$ cat config.mk
export PLATFORM = ihp-sg13g2
export DESIGN_NAME = seq_det_n
export DESIGN_NICKNAME = d
export VERILOG_FILES = /design/src/rtl/seq_det_pkg.sv /design/src/rtl/shift_reg_n.sv /design/src/rtl/seq_det_n.sv
export SDC_FILE = /design/constraint.sdc
export NUM_CORES = 1
export LEC_CHECK = 0
export BUFFER_PORTS_ARGS = -buffer_cell sg13g2_buf_2
export CAP_MARGIN = 20
export CORE_MARGIN = 20
export CORE_UTILIZATION = 58
export DETAILED_ROUTE_END_ITERATION = 12
export PLACE_DENSITY = 0.85
export SLEW_MARGIN = 30
export SYNTH_ARGS = -nofsm -noshare
export SYNTH_HDL_FRONTEND = slang
export SYNTH_HIERARCHICAL = 1
export SYNTH_SLANG_ARGS = --single-unit
$ cat constraint.sdc
create_clock -name clk -period 1.3 [get_ports clk]
set_clock_uncertainty 0.05 [all_clocks]
set_input_delay 0.13 -clock clk [delete_from_list [all_inputs] [get_ports clk]]
set_output_delay 0.13 -clock clk [all_outputs]
set_load 0.01 [all_outputs]
$ cat src/rtl/seq_det_pkg.sv
// Shared definitions for the serial pattern detector.
//   state_t : FSM state encoding (IDLE, LOAD, DETECT)
//   LCNT_W  : width of the load/fill bit counters, wide enough to hold
//             any legal pattern length (up to 32) without wrapping.
package seq_det_pkg;

  typedef enum logic [1:0] {
    IDLE   = 2'd0,
    LOAD   = 2'd1,
    DETECT = 2'd2
  } state_t;

  localparam int LCNT_W = $clog2(32 + 1);

endpackage

$ cat src/rtl/shift_reg_n.sv
// W-bit serial-in shift register, MSB-first: new bits enter at bit 0 and
// older bits move toward bit W-1.
//   clk : clock
//   clr : synchronous clear (wins over en)
//   en  : shift enable
//   din : serial input bit
//   q   : parallel register contents
module shift_reg_n #(
  parameter int W = 8
) (
  input  logic         clk,
  input  logic         clr,
  input  logic         en,
  input  logic         din,
  output logic [W-1:0] q
);

  always_ff @(posedge clk) begin
    if (clr) begin
      q <= '0;
    end else if (en) begin
      q <= {q[W-2:0], din};
    end
  end

endmodule

$ cat src/rtl/seq_det_n.sv
// Programmable serial sequence detector. A W-bit pattern is shifted in
// while load is high; once at least W bits were loaded and load drops,
// the stream on din is compared against the pattern every cycle.
//   clk       : clock
//   rst       : synchronous active-high reset
//   load      : pattern-load phase when high
//   din       : pattern bit (load=1) or stream bit (load=0)
//   ovl       : 1 = overlapping matches, 0 = non-overlapping
//   dout      : one-cycle match pulse, one edge after the completing bit
//   pat_valid : high while detection is armed
//   match_cnt : saturating number of matches since the last load start
module seq_det_n
  import seq_det_pkg::*;
#(
  parameter int W  = 8,
  parameter int CW = 8
) (
  input  logic          clk,
  input  logic          rst,
  input  logic          load,
  input  logic          din,
  input  logic          ovl,
  output logic          dout,
  output logic          pat_valid,
  output logic [CW-1:0] match_cnt
);

  localparam logic [LCNT_W-1:0] FULL    = LCNT_W'(W);
  localparam logic [CW-1:0]     CNT_MAX = '1;

  state_t              state, state_nxt;
  logic [LCNT_W-1:0]   lcnt, fcnt, fcnt_nxt;
  logic [W-1:0]        pattern, window, window_nxt;
  logic                load_entry, det_step, hit, hit_p1;

  function automatic logic [LCNT_W-1:0] sat_fill(input logic [LCNT_W-1:0] v);
    return (v >= FULL) ? FULL : v + LCNT_W'(1);
  endfunction

  function automatic logic [CW-1:0] sat_cnt(input logic [CW-1:0] v);
    return (v == CNT_MAX) ? CNT_MAX : v + CW'(1);
  endfunction

  always_comb begin
    state_nxt = state;
    unique case (state)
      IDLE:    if (load) state_nxt = LOAD;
      LOAD:    if (!load) state_nxt = (lcnt >= FULL) ? DETECT : IDLE;
      DETECT:  if (load) state_nxt = LOAD;
      default: state_nxt = IDLE;
    endcase
  end

  // The entry edge itself captures the first pattern bit, so load held for
  // exactly W cycles yields a complete pattern.
  assign load_entry = load && (state != LOAD);
  assign det_step   = (state == DETECT) && !load;
  assign window_nxt = {window[W-2:0], din};
  assign fcnt_nxt   = sat_fill(fcnt);
  assign hit        = det_step && (window_nxt == pattern) && (fcnt_nxt == FULL);

  shift_reg_n #(.W(W)) u_pattern (
    .clk (clk),
    .clr (rst),
    .en  (load),
    .din (din),
    .q   (pattern)
  );

  shift_reg_n #(.W(W)) u_window (
    .clk (clk),
    .clr (rst || load_entry),
    .en  (det_step),
    .din (din),
    .q   (window)
  );

  // Stage p1: registered match pulse, counters and FSM state
  always_ff @(posedge clk) begin
    if (rst) begin
      state     <= IDLE;
      lcnt      <= '0;
      fcnt      <= '0;
      match_cnt <= '0;
      hit_p1    <= 1'b0;
    end else begin
      state  <= state_nxt;
      hit_p1 <= hit;
      if (load_entry) begin
        lcnt      <= LCNT_W'(1);
        fcnt      <= '0;
        match_cnt <= '0;
      end else if (load) begin
        lcnt <= sat_fill(lcnt);
      end else if (det_step) begin
        // Non-overlapping mode restarts the fill so W fresh bits are needed.
        fcnt <= (hit && !ovl) ? '0 : fcnt_nxt;
        if (hit) match_cnt <= sat_cnt(match_cnt);
      end
    end
  end

  assign dout      = hit_p1;
  assign pat_valid = (state == DETECT);

endmodule
==> impl_results.md, run 1 <==
- Status: completed
- Largest fanout on the critical path: 8
- Post-cts resize count: 0
- Global-route wire length before repair: 8.27 mm
- Multi-input gate area: 1350 sq um
- Warnings from Yosys: 5
- Fin util: 75.3%
- CP Cell Sequence: a21oi_1, nor4_2, buf_2, nand4_1, a221oi_1
- Maxcap violations: 0
- Seq. cell area: 1670 sq um
- CTS root buf: buf_4
- CTS tree: built
- FMAX: 805 MHz
- Critical path arrival: 1.27 ns
- Nets: 263
- Routed wire per std cell: 19.6 microns
- Fin cells: 262
- Num ports: 15
- Mapped cell area: 3180 sq um
- DR vias: 1529
- Required @ worst endpoint: 1.32 ns
- Worst setup margin: 0.0577 ns
- Post-place setup slack: 0.00949 ns
- Crit path max-delay family: simple AND/OR/NAND/NOR gates
- Final Critical Period: 1.24 ns
- Routed wire length: 5.15 mm
- Max-fanout violation count: 0
- Vias/cell: 5.84
- Vias in the first global route: 1448
- Area grow syn2layout: 18.6%
- Die W: 114 microns
- Residual DRC: 0
- Final setup viols: 0
- PortBufs: 14
- DP Wirelength: 3.93 mm
- 1st-iter DRT viols: 98
- Fin. Hold Viols: 0
- Layout cell share with drive strength beyond 1: 11.8%
- Max IR drop VDD: 4.43 mV
- Clock latency on the worst-skew pair: 0.22 ns
- Core Box Area: 5000 sq um
- Longest Clk Path Bufs: 2
- LEAKAGE: 91.8 nW
- Post-CTS Hold Buffers: 0
- Die Height: 114 microns
- PD cells: 536 nW/um^2
- Worst setup SP type: flip-flop
- Full die area: 13000 sq um
- Row count: 18
- Worst path slowest cell: dfrbpq_1
- CP Capture Type: flip-flop
- Worst-Margin Slew: 0.194 ns
- Tapcells: 0
- Overall Global Routing Usage: 5.77%
- Relative slew slack: 92.3%
- Post-Syn Area per Cell: 16.9 sq um
- Worst hold slack: 0.0442 ns
- Initial Util: 63.5%
- WS Path Type: flip-flop to flip-flop
- Largest net degree at the start of global routing: 9
- Initial antenna violation count: 0
- Crit path buf inv count: 1
- Final period util: 95.6%
- Power Total: 0.00202 W
- Routability Congestion: 0.483
- DRT Pass-1 Iters: 4
- Overflow after GRT: 0
- # clock sinks: 34
- Fillers: 234
- Worst-path clk slew: 0.04 ns
- CP max stage delay: 0.26 ns
- Fin. max-slew vios: 0
- CTS H-tree depth: 3
- Mapped Cells: 188
- Total placed cells including tap cells: 242
- Antenna cells: 0
- Number of CTS-inserted buffers: 9
- Post-route ant nets: 0
- Worst Hold Class: primary input to flip-flop
[area by class of cell]
cell class	instances	area share, %
Sequential cell	34	44.2
Multi-Input combinational cell	134	36.0
Timing Repair Buffer	32	7.04
Tie cell	34	6.55
Clock buffer	9	3.47
Inverter	13	1.88
Clock inverter	6	0.867
[through the flow]
step,setup TNS [ns],cell area (sq um)
4_1_cts,0,3740
6_report,0,3760
3_3_place_gp,0,3560
5_1_grt,-0.0104,3760
2_1_floorplan,0,3400
3_5_place_dp,0,3560
[layout by cell type, fill, tap and decap left out, types with 2 or more instances in the layout]
master	count
dfrbpq_1	34
tiehi	34
a21oi_1	29
nand2_1	20
inv_1	19
buf_2	18
nand2b_1	17
buf_1	14
nand4_1	11
nor2_1	10
buf_4	9
xor2_1	8
a221oi_1	6
and2_1	6
o21ai_1	5
nor3_1	5
nor4_2	3
and3_1	3
or4_1	3
nand3_1	2
mux2_1	2
[state kept, by name, summed over array words and instances (netlist names)]
signal and cells:
state 2, u_window/q 7, fcnt 4, match_cnt 8
lcnt 4, dout 1, u_pattern/q 8
[final timing paths]
| kind | cells after the start | end | slack [ns] | startpoint |
|---|---|---|---|---|
| worst min register to register | 1 | state[0] | 0.24 | state[0] |
| worst max-delay path | 5 | match_cnt[1] | 0.06 | fcnt[3] |
| worst min-delay path | 2 | lcnt[0] | 0.04 | rst |
| worst max register to register | 5 | match_cnt[1] | 0.06 | fcnt[3] |
[worst reg2reg max path, delay by kind of cell (launching register included)]
| kind | cells | stage delay (ns) |
|---|---|---|
| AOI/OAI and AO/OA | 2 | 0.29 |
| buffers and inverters | 1 | 0.14 |
| DFF | 1 | 0.26 |
| and+or+nand+nor | 2 | 0.36 |
[where the power goes]
group	switching, W	internal, W
combinational	0.0000511	0.0000260
clock	0.000246	0.000267
sequential	0.00000544	0.00142
total	0.000303	0.00171
[repair_timing]
item                       4_1_cts  5_1_grt
setup buffers                    2        3
pin swaps                        1        1
setup endpoints to repair        1        7
[per-layer routing]
metal / GRT usage (%) / up-vias / wire [microns]
Metal5: 0 / - / 0
Metal2: 15.9 / 684 / 2970
Metal3: 8.01 / 53 / 2000
Metal1: - / 792 / -
Metal4: 0.264 / 0 / 179
(Power assumes the default switching activity.)
==> run 2: changes to the inputs <==
--- a/config.mk
+++ b/config.mk
@@ -5,12 +5,15 @@
 export SDC_FILE = /design/constraint.sdc
 export NUM_CORES = 1
 export LEC_CHECK = 0
+export ABC_AREA = 1
 export BUFFER_PORTS_ARGS = -buffer_cell sg13g2_buf_2
 export CAP_MARGIN = 20
+export CELL_PAD_IN_SITES_DETAIL_PLACEMENT = 1
+export CELL_PAD_IN_SITES_GLOBAL_PLACEMENT = 2
 export CORE_MARGIN = 20
-export CORE_UTILIZATION = 58
+export CORE_UTILIZATION = 39
 export DETAILED_ROUTE_END_ITERATION = 12
-export PLACE_DENSITY = 0.85
+export PLACE_DENSITY = 0.86
 export SLEW_MARGIN = 30
 export SYNTH_ARGS = -nofsm -noshare
 export SYNTH_HDL_FRONTEND = slang
==> impl_results.md, run 2 <==
- Logic gate share of total power: 6.0% (was 3.8%)
- Worst-path clk slew: 0.04 ns (about the same)
- Final setup viols: 0 (unchanged)
- Antenna cells: 0 (unchanged)
- CP Cell Sequence: inv_4, nor3_2, buf_2, buf_1, inv_16, nand2_2, nor2b_2 (was a21oi_1, nor4_2, buf_2, nand4_1, a221oi_1)
- Internal: 0.00175 W (was 0.00171 W)
- Nets: 337 (was 263)
- FMAX: 851 MHz (was 805 MHz)
- Most common cell after layout, fill and taps aside: nand2_1
- Full die area: 19000 sq um (was 13000 sq um)
- DRT Metal2 WL: 3.45 mm (was 2.97 mm)
- Fin. max-slew vios: 0 (unchanged)
- Max IR drop VDD: 6.14 mV (was 4.43 mV)
- Worst-Margin Slew: 0.353 ns (was 0.194 ns)
- WHS Endpoint: lcnt[0] (unchanged)
- # clock sinks: 34 (unchanged)
- CP max stage delay: 0.30 ns (was 0.26 ns)
- Fin. Hold Viols: 0 (unchanged)
- Required @ worst endpoint: 1.36 ns (was 1.32 ns)
- LEAKAGE: 289 nW (was 91.8 nW)
- CTS tree: built (unchanged)
- Final Critical Period: 1.18 ns (was 1.24 ns)
- Largest net degree at the start of global routing: 9 (unchanged)
- Mapped Cells: 265 (was 188)
- Fin cells: 336 (was 262)
- Mapped cell area: 3740 sq um (was 3180 sq um)
- Status: completed (unchanged)
- DR vias: 1664 (was 1529)
- Routed wl Metal4: 1 microns (was 179 microns)
- Routed wire per std cell: 18.1 microns (was 19.6 microns)
- Clock latency on the worst-skew pair: 0.23 ns (was 0.22 ns)
- R2r endpoint: u_window/q[4] (was match_cnt[1])
- Vias/cell: 4.95 (was 5.84)
- Longest Clk Path Bufs: 2 (unchanged)
- Worst setup SP type: flip-flop (unchanged)
- Worst hold path cell count: 2 (unchanged)
- CP Capture Type: flip-flop (unchanged)
- Core Box Area: 9210 sq um (was 5000 sq um)
- WL Metal3: 2.62 mm (was 2.00 mm)
- Residual DRC: 0 (unchanged)
- Critical path arrival: 1.23 ns (was 1.27 ns)
- PortBufs: 14 (unchanged)
- Num ports: 15 (unchanged)
- Most frequent cells in the layout: nand2_1 (61), inv_1 (42), dfrbpq_1 (34), tiehi (34), nor2_1 (24) (was dfrbpq_1 (34), tiehi (34), a21oi_1 (29))
- Routability Congestion: 0.490 (was 0.483)
- Crit path buf inv count: 4 (was 1)
- Seq pwr share: 68.5% (was 70.7%)
- Number of CTS-inserted buffers: 9 (unchanged)
- CTS H-tree depth: 3 (unchanged)
- Largest registers: match_cnt (8), u_pattern/q (8), u_window/q (7) (unchanged)
- Post-route ant nets: 0 (unchanged)
- Initial Util: 40.6% (was 63.5%)
- Setup_tns: 0 ns (unchanged)
- Total placed cells including tap cells: 318 (was 242)
- Overall Global Routing Usage: 4.67% (was 5.77%)
- Row count: 25 (was 18)
- Global-route wire length before repair: 10.0 mm (was 8.27 mm)
- RSZ-0062 raised after global routing: false
- Flop-to-flop setup slack: 0.12 ns (was 0.06 ns)
- CTS root buf: buf_4 (unchanged)
- Post-cts resize count: 0 (unchanged)
- DRT Pass-1 Iters: 4 (unchanged)
- Post-Syn Area per Cell: 14.1 sq um (was 16.9 sq um)
- Worst Hold Class: primary input to flip-flop (unchanged)
- Overflow after GRT: 0 (unchanged)
- WS Path Type: flip-flop to flip-flop (unchanged)
- Largest fanout on the critical path: 8 (unchanged)
- Vias in the first global route: 1811 (was 1448)
- Worst path slowest cell: buf_1 (was dfrbpq_1)
- PD cells: 495 nW/um^2 (was 536 nW/um^2)
- Tapcells: 0 (unchanged)
- FF-to-FF path depth: 7 (was 5)
- Clock power share: 25.5% (was 25.4%)
- Initial antenna violation count: 0 (unchanged)
- DP Wirelength: 4.78 mm (was 3.93 mm)
- Sw Pwr: 0.000359 W (was 0.000303 W)
- Die W: 138 microns (was 114 microns)
- Die Height: 138 microns (was 114 microns)
- Worst r2r src: state[1] (was fcnt[3])
- Area grow syn2layout: 14.1% (was 18.6%)
- Maxcap violations: 0 (unchanged)
- Warnings from Yosys: 5 (unchanged)
- Layout cell share with drive strength beyond 1: 20.8% (was 11.8%)
- Routed wire length: 6.07 mm (was 5.15 mm)
- Final period util: 90.4% (was 95.6%)
- 1st-iter DRT viols: 60 (was 98)
- Max-fanout violation count: 0 (unchanged)
- Hold wc startpoint: rst (unchanged)
- Net Sw Frac: 17.0% (was 15.0%)
- Crit path max-delay family: buffers and inverters (was simple AND/OR/NAND/NOR gates)
- Relative slew slack: 85.9% (was 92.3%)
[run 2: cell type report]
type	count	area (sq um)
fill	695	4940
sequential	34	1670
multi-input combinational	178	1620
inverter	47	334
tie	34	247
timing repair buffer	28	238
clock buffer	9	131
clock inverter	6	32.7
[run 2: routing by layer]
metal / up-vias / track usage, % / share of wire [%]
Metal4: 0 / 0 / 0.016
Metal3: 2 / 7.37 / 43
Metal1: 939 / - / -
Metal5: - / 0 / 0
Metal2: 723 / 11.8 / 57
[run 2: power groups by stage]
| stage | sequential [W] | clock (W) | combinational, W |
|---|---|---|---|
| after floorplan | 0.00146 | 0 | 0.000102 |
| after global placement | 0.00146 | 0 | 0.000125 |
| after detailed placement | 0.00146 | 0 | 0.000126 |
| after CTS | 0.00145 | 0.000564 | 0.000127 |
| after global routing | 0.00145 | 0.000607 | 0.000144 |
| final | 0.00145 | 0.000538 | 0.000127 |
[run 2: stage by stage]
step	worst slack [ns]	total power, W	area, sq um	util [%]	hold WS, ns
after global routing	0.00505	0.00220	4270	46.4	0.0314
after global placement	0.0994	0.00159	4080	44.3	0.237
after detailed placement	0.0802	0.00159	4080	44.3	0.243
after floorplan	0.171	0.00156	3970	-	0.133
after CTS	0.0461	0.00214	4240	46.0	0.0322
final	0.125	0.00211	4270	46.4	0.0301
[run 2: worst max-delay path by stage]
stage | slack (ns) | start | cells past startpoint | end
global placement | 0.1 | state[0] | 7 | match_cnt[6]
floorplan | 0.17 | state[1] | 8 | match_cnt[1]
global route | 0.005 | u_window/q[5] | 8 | match_cnt[6]
detailed placement | 0.08 | state[1] | 8 | match_cnt[6]
finish | 0.12 | state[1] | 7 | u_window/q[4]
CTS | 0.05 | state[1] | 8 | match_cnt[6]
[run 2: repair_timing]
action,4_1_cts,5_1_grt
setup buffers,0,3
hold buffers,0,0
setup endpoints to repair,0,8
==> run 3: changes to the inputs <==
--- a/config.mk
+++ b/config.mk
@@ -6,7 +6,7 @@
 export NUM_CORES = 1
 export LEC_CHECK = 0
 export ABC_AREA = 1
-export BUFFER_PORTS_ARGS = -buffer_cell sg13g2_buf_2
+export BUFFER_PORTS_ARGS = -buffer_cell sg13g2_buf_1
 export CAP_MARGIN = 20
 export CELL_PAD_IN_SITES_DETAIL_PLACEMENT = 1
 export CELL_PAD_IN_SITES_GLOBAL_PLACEMENT = 2
==> impl_results.md, run 3 (same netlist as run 2, synthesis figures left out) <==
- 1st-iter DRT viols: 54 (was 60)
- Die Height: 138 microns (unchanged)
- Flop-to-flop setup slack: 0.11 ns (was 0.12 ns)
- Row count: 25 (unchanged)
- Fillers: 691 (was 695)
- Worst Setup EP: match_cnt[6] (was u_window/q[4])
- Largest fanout on the critical path: 5 (was 8)
- Area grow syn2layout: 13.2% (was 14.1%)
- Final Critical Period: 1.19 ns (was 1.18 ns)
- Routability Congestion: 0.490 (unchanged)
- CTS H-tree depth: 3 (unchanged)
- Layout cell share with drive strength beyond 1: 16.4% (was 20.8%)
- CTS root buf: buf_4 (unchanged)
- Most frequent cells in the layout: nand2_1 (61), inv_1 (42), dfrbpq_1 (34), tiehi (34), buf_1 (27) (was nand2_1 (61), inv_1 (42), dfrbpq_1 (34), tiehi (34), nor2_1 (24))
- Nets: 336 (was 337)
- Critical path arrival: 1.24 ns (was 1.23 ns)
- Worst-path clk slew: 0.04 ns (about the same)
- Largest net degree at the start of global routing: 9 (unchanged)
- Required @ worst endpoint: 1.36 ns (about the same)
- Num ports: 15 (unchanged)
- PortBufs: 14 (unchanged)
- DR vias: 1626 (was 1664)
- Total placed cells including tap cells: 318 (unchanged)
- Worst r2r src: state[1] (unchanged)
- Overall Global Routing Usage: 4.81% (was 4.67%)
- Tapcells: 0 (unchanged)
- Most common cell after layout, fill and taps aside: nand2_1 (unchanged)
- Full die area: 19000 sq um (unchanged)
- Fin. Hold Viols: 0 (unchanged)
- Core Box Area: 9210 sq um (unchanged)
- FF-to-FF path depth: 8 (was 7)
- DRT Pass-1 Iters: 4 (unchanged)
- Initial antenna violation count: 0 (unchanged)
- FMAX: 843 MHz (was 851 MHz)
- Largest registers: match_cnt (8), u_pattern/q (8), u_window/q (7) (unchanged)
- Worst Hold Class: primary input to flip-flop (unchanged)
- Final period util: 91.2% (was 90.4%)
- Worst setup margin: 0.114 ns (was 0.125 ns)
- Post-place setup slack: 0.116 ns (was 0.0802 ns)
- Residual DRC: 0 (unchanged)
- Number of CTS-inserted buffers: 9 (unchanged)
- Max IR drop VDD: 3.24 mV (was 6.14 mV)
- Vias in the first global route: 1773 (was 1811)
- Status: completed (unchanged)
- Worst setup SP type: flip-flop (unchanged)
- LEAKAGE: 291 nW (was 289 nW)
- DP Wirelength: 4.79 mm (was 4.78 mm)
- Routed wire length: 6.16 mm (was 6.07 mm)
- Worst path slowest cell: dfrbpq_1 (was buf_1)
- Maxcap violations: 0 (unchanged)
- Relative slew slack: 86.0% (was 85.9%)
- WS Path Type: flip-flop to flip-flop (unchanged)
- Post-CTS Hold Buffers: 0 (unchanged)
- Fin cells: 335 (was 336)
- Worst Setup SP: state[1] (unchanged)
- PD cells: 497 nW/um^2 (was 495 nW/um^2)
- CTS tree: built (unchanged)
- Crit path buf inv count: 1 (was 4)
- CP Capture Type: flip-flop (unchanged)
- Fin. max-slew vios: 0 (unchanged)
- Levels on crit path: 8 (was 7)
- Max-fanout violation count: 0 (unchanged)
- CP Cell Sequence: inv_4, nor3_2, nand2_2, nor2_1, nand3_1, nor3_2, nor2_1, nor2_1 (was inv_4, nor3_2, buf_2, buf_1, inv_16, nand2_2, nor2b_2)
- Power Total: 0.00211 W (about the same)
- Clock latency on the worst-skew pair: 0.23 ns (about the same)
- Most frequent CP cell: nor2_1
- Routed wire per std cell: 18.4 microns (was 18.1 microns)
- Vias/cell: 4.85 (was 4.95)
- Post-route ant nets: 0 (unchanged)
- Initial Util: 40.6% (unchanged)
- R2r endpoint: match_cnt[6] (was u_window/q[4])
- Global-route wire length before repair: 10.3 mm (was 10.0 mm)
- Antenna cells: 0 (unchanged)
- Worst-Margin Slew: 0.352 ns (was 0.353 ns)
- Final setup viols: 0 (unchanged)
- Die W: 138 microns (unchanged)
- Longest Clk Path Bufs: 2 (unchanged)
- Overflow after GRT: 0 (unchanged)
- CP max stage delay: 0.21 ns (was 0.30 ns)
- Crit path max-delay family: simple AND/OR/NAND/NOR gates (was buffers and inverters)
- # clock sinks: 34 (unchanged)
## run 3: cell type report
| class | count | area (sq um) | share of cell area, % |
|---|---|---|---|
| clock buffer | 9 | 131 | 3.08 |
| timing repair buffer | 27 | 196 | 4.63 |
| clock inverter | 6 | 32.7 | 0.771 |
| inverter | 47 | 334 | 7.88 |
| multi-input combinational | 178 | 1630 | 38.5 |
| sequential | 34 | 1670 | 39.3 |
| tie | 34 | 247 | 5.83 |
## run 3: worst min path at each step
stage               endpoint  cells after the start  slack (ns)     from
floorplan            lcnt[0]                      1        0.13      rst
global placement     lcnt[1]                      2        0.24  lcnt[1]
detailed placement   lcnt[2]                      2        0.24  lcnt[2]
CTS                  lcnt[0]                      2        0.08      rst
global route         lcnt[0]                      2        0.08      rst
finish               lcnt[0]                      2        0.08      rst
## run 3: timing repair
| item | 4_1_cts | 5_1_grt |
|---|---|---|
| setup buffers | 0 | 3 |
| resized for setup | 0 | 1 |
| setup endpoints to repair | 0 | 1 |
| hold endpoints to repair | 0 | 0 |
## run 3: worst reg2reg max path: stages (launching register included)
cell and delay (ns):
dfrbpq_1 0.21, inv_4 0.04, nor3_2 0.19, nand2_2 0.10
nor2_1 0.09, nand3_1 0.18, nor3_2 0.10, nor2_1 0.05
nor2_1 0.05
## run 3: per-layer routing
metal | routed length (microns) | track usage (%) | vias up
Metal5 | 0 | 0 | -
Metal4 | 31 | 0 | 0
Metal3 | 2390 | 6.62 | 6
Metal2 | 3740 | 13.5 | 687
Metal1 | - | - | 933
## run 3: stage by stage
| stage | instance area [sq um] | hold WS (ns) | utilization [%] | setup TNS, ns |
|---|---|---|---|---|
| finish | 4230 | 0.0810 | 46.0 | 0 |
| global route | 4230 | 0.0835 | 46.0 | -0.00903 |
| CTS | 4210 | 0.0785 | 45.8 | 0 |
| detailed placement | 4050 | 0.241 | 44.0 | 0 |
| global placement | 4050 | 0.238 | 44.0 | 0 |
| floorplan | 3970 | 0.133 | - | 0 |
## run 3: power by group
part           switching, W  internal, W
clock network      0.000265     0.000267
registers         0.0000118      0.00144
logic             0.0000774    0.0000486
total              0.000354      0.00175
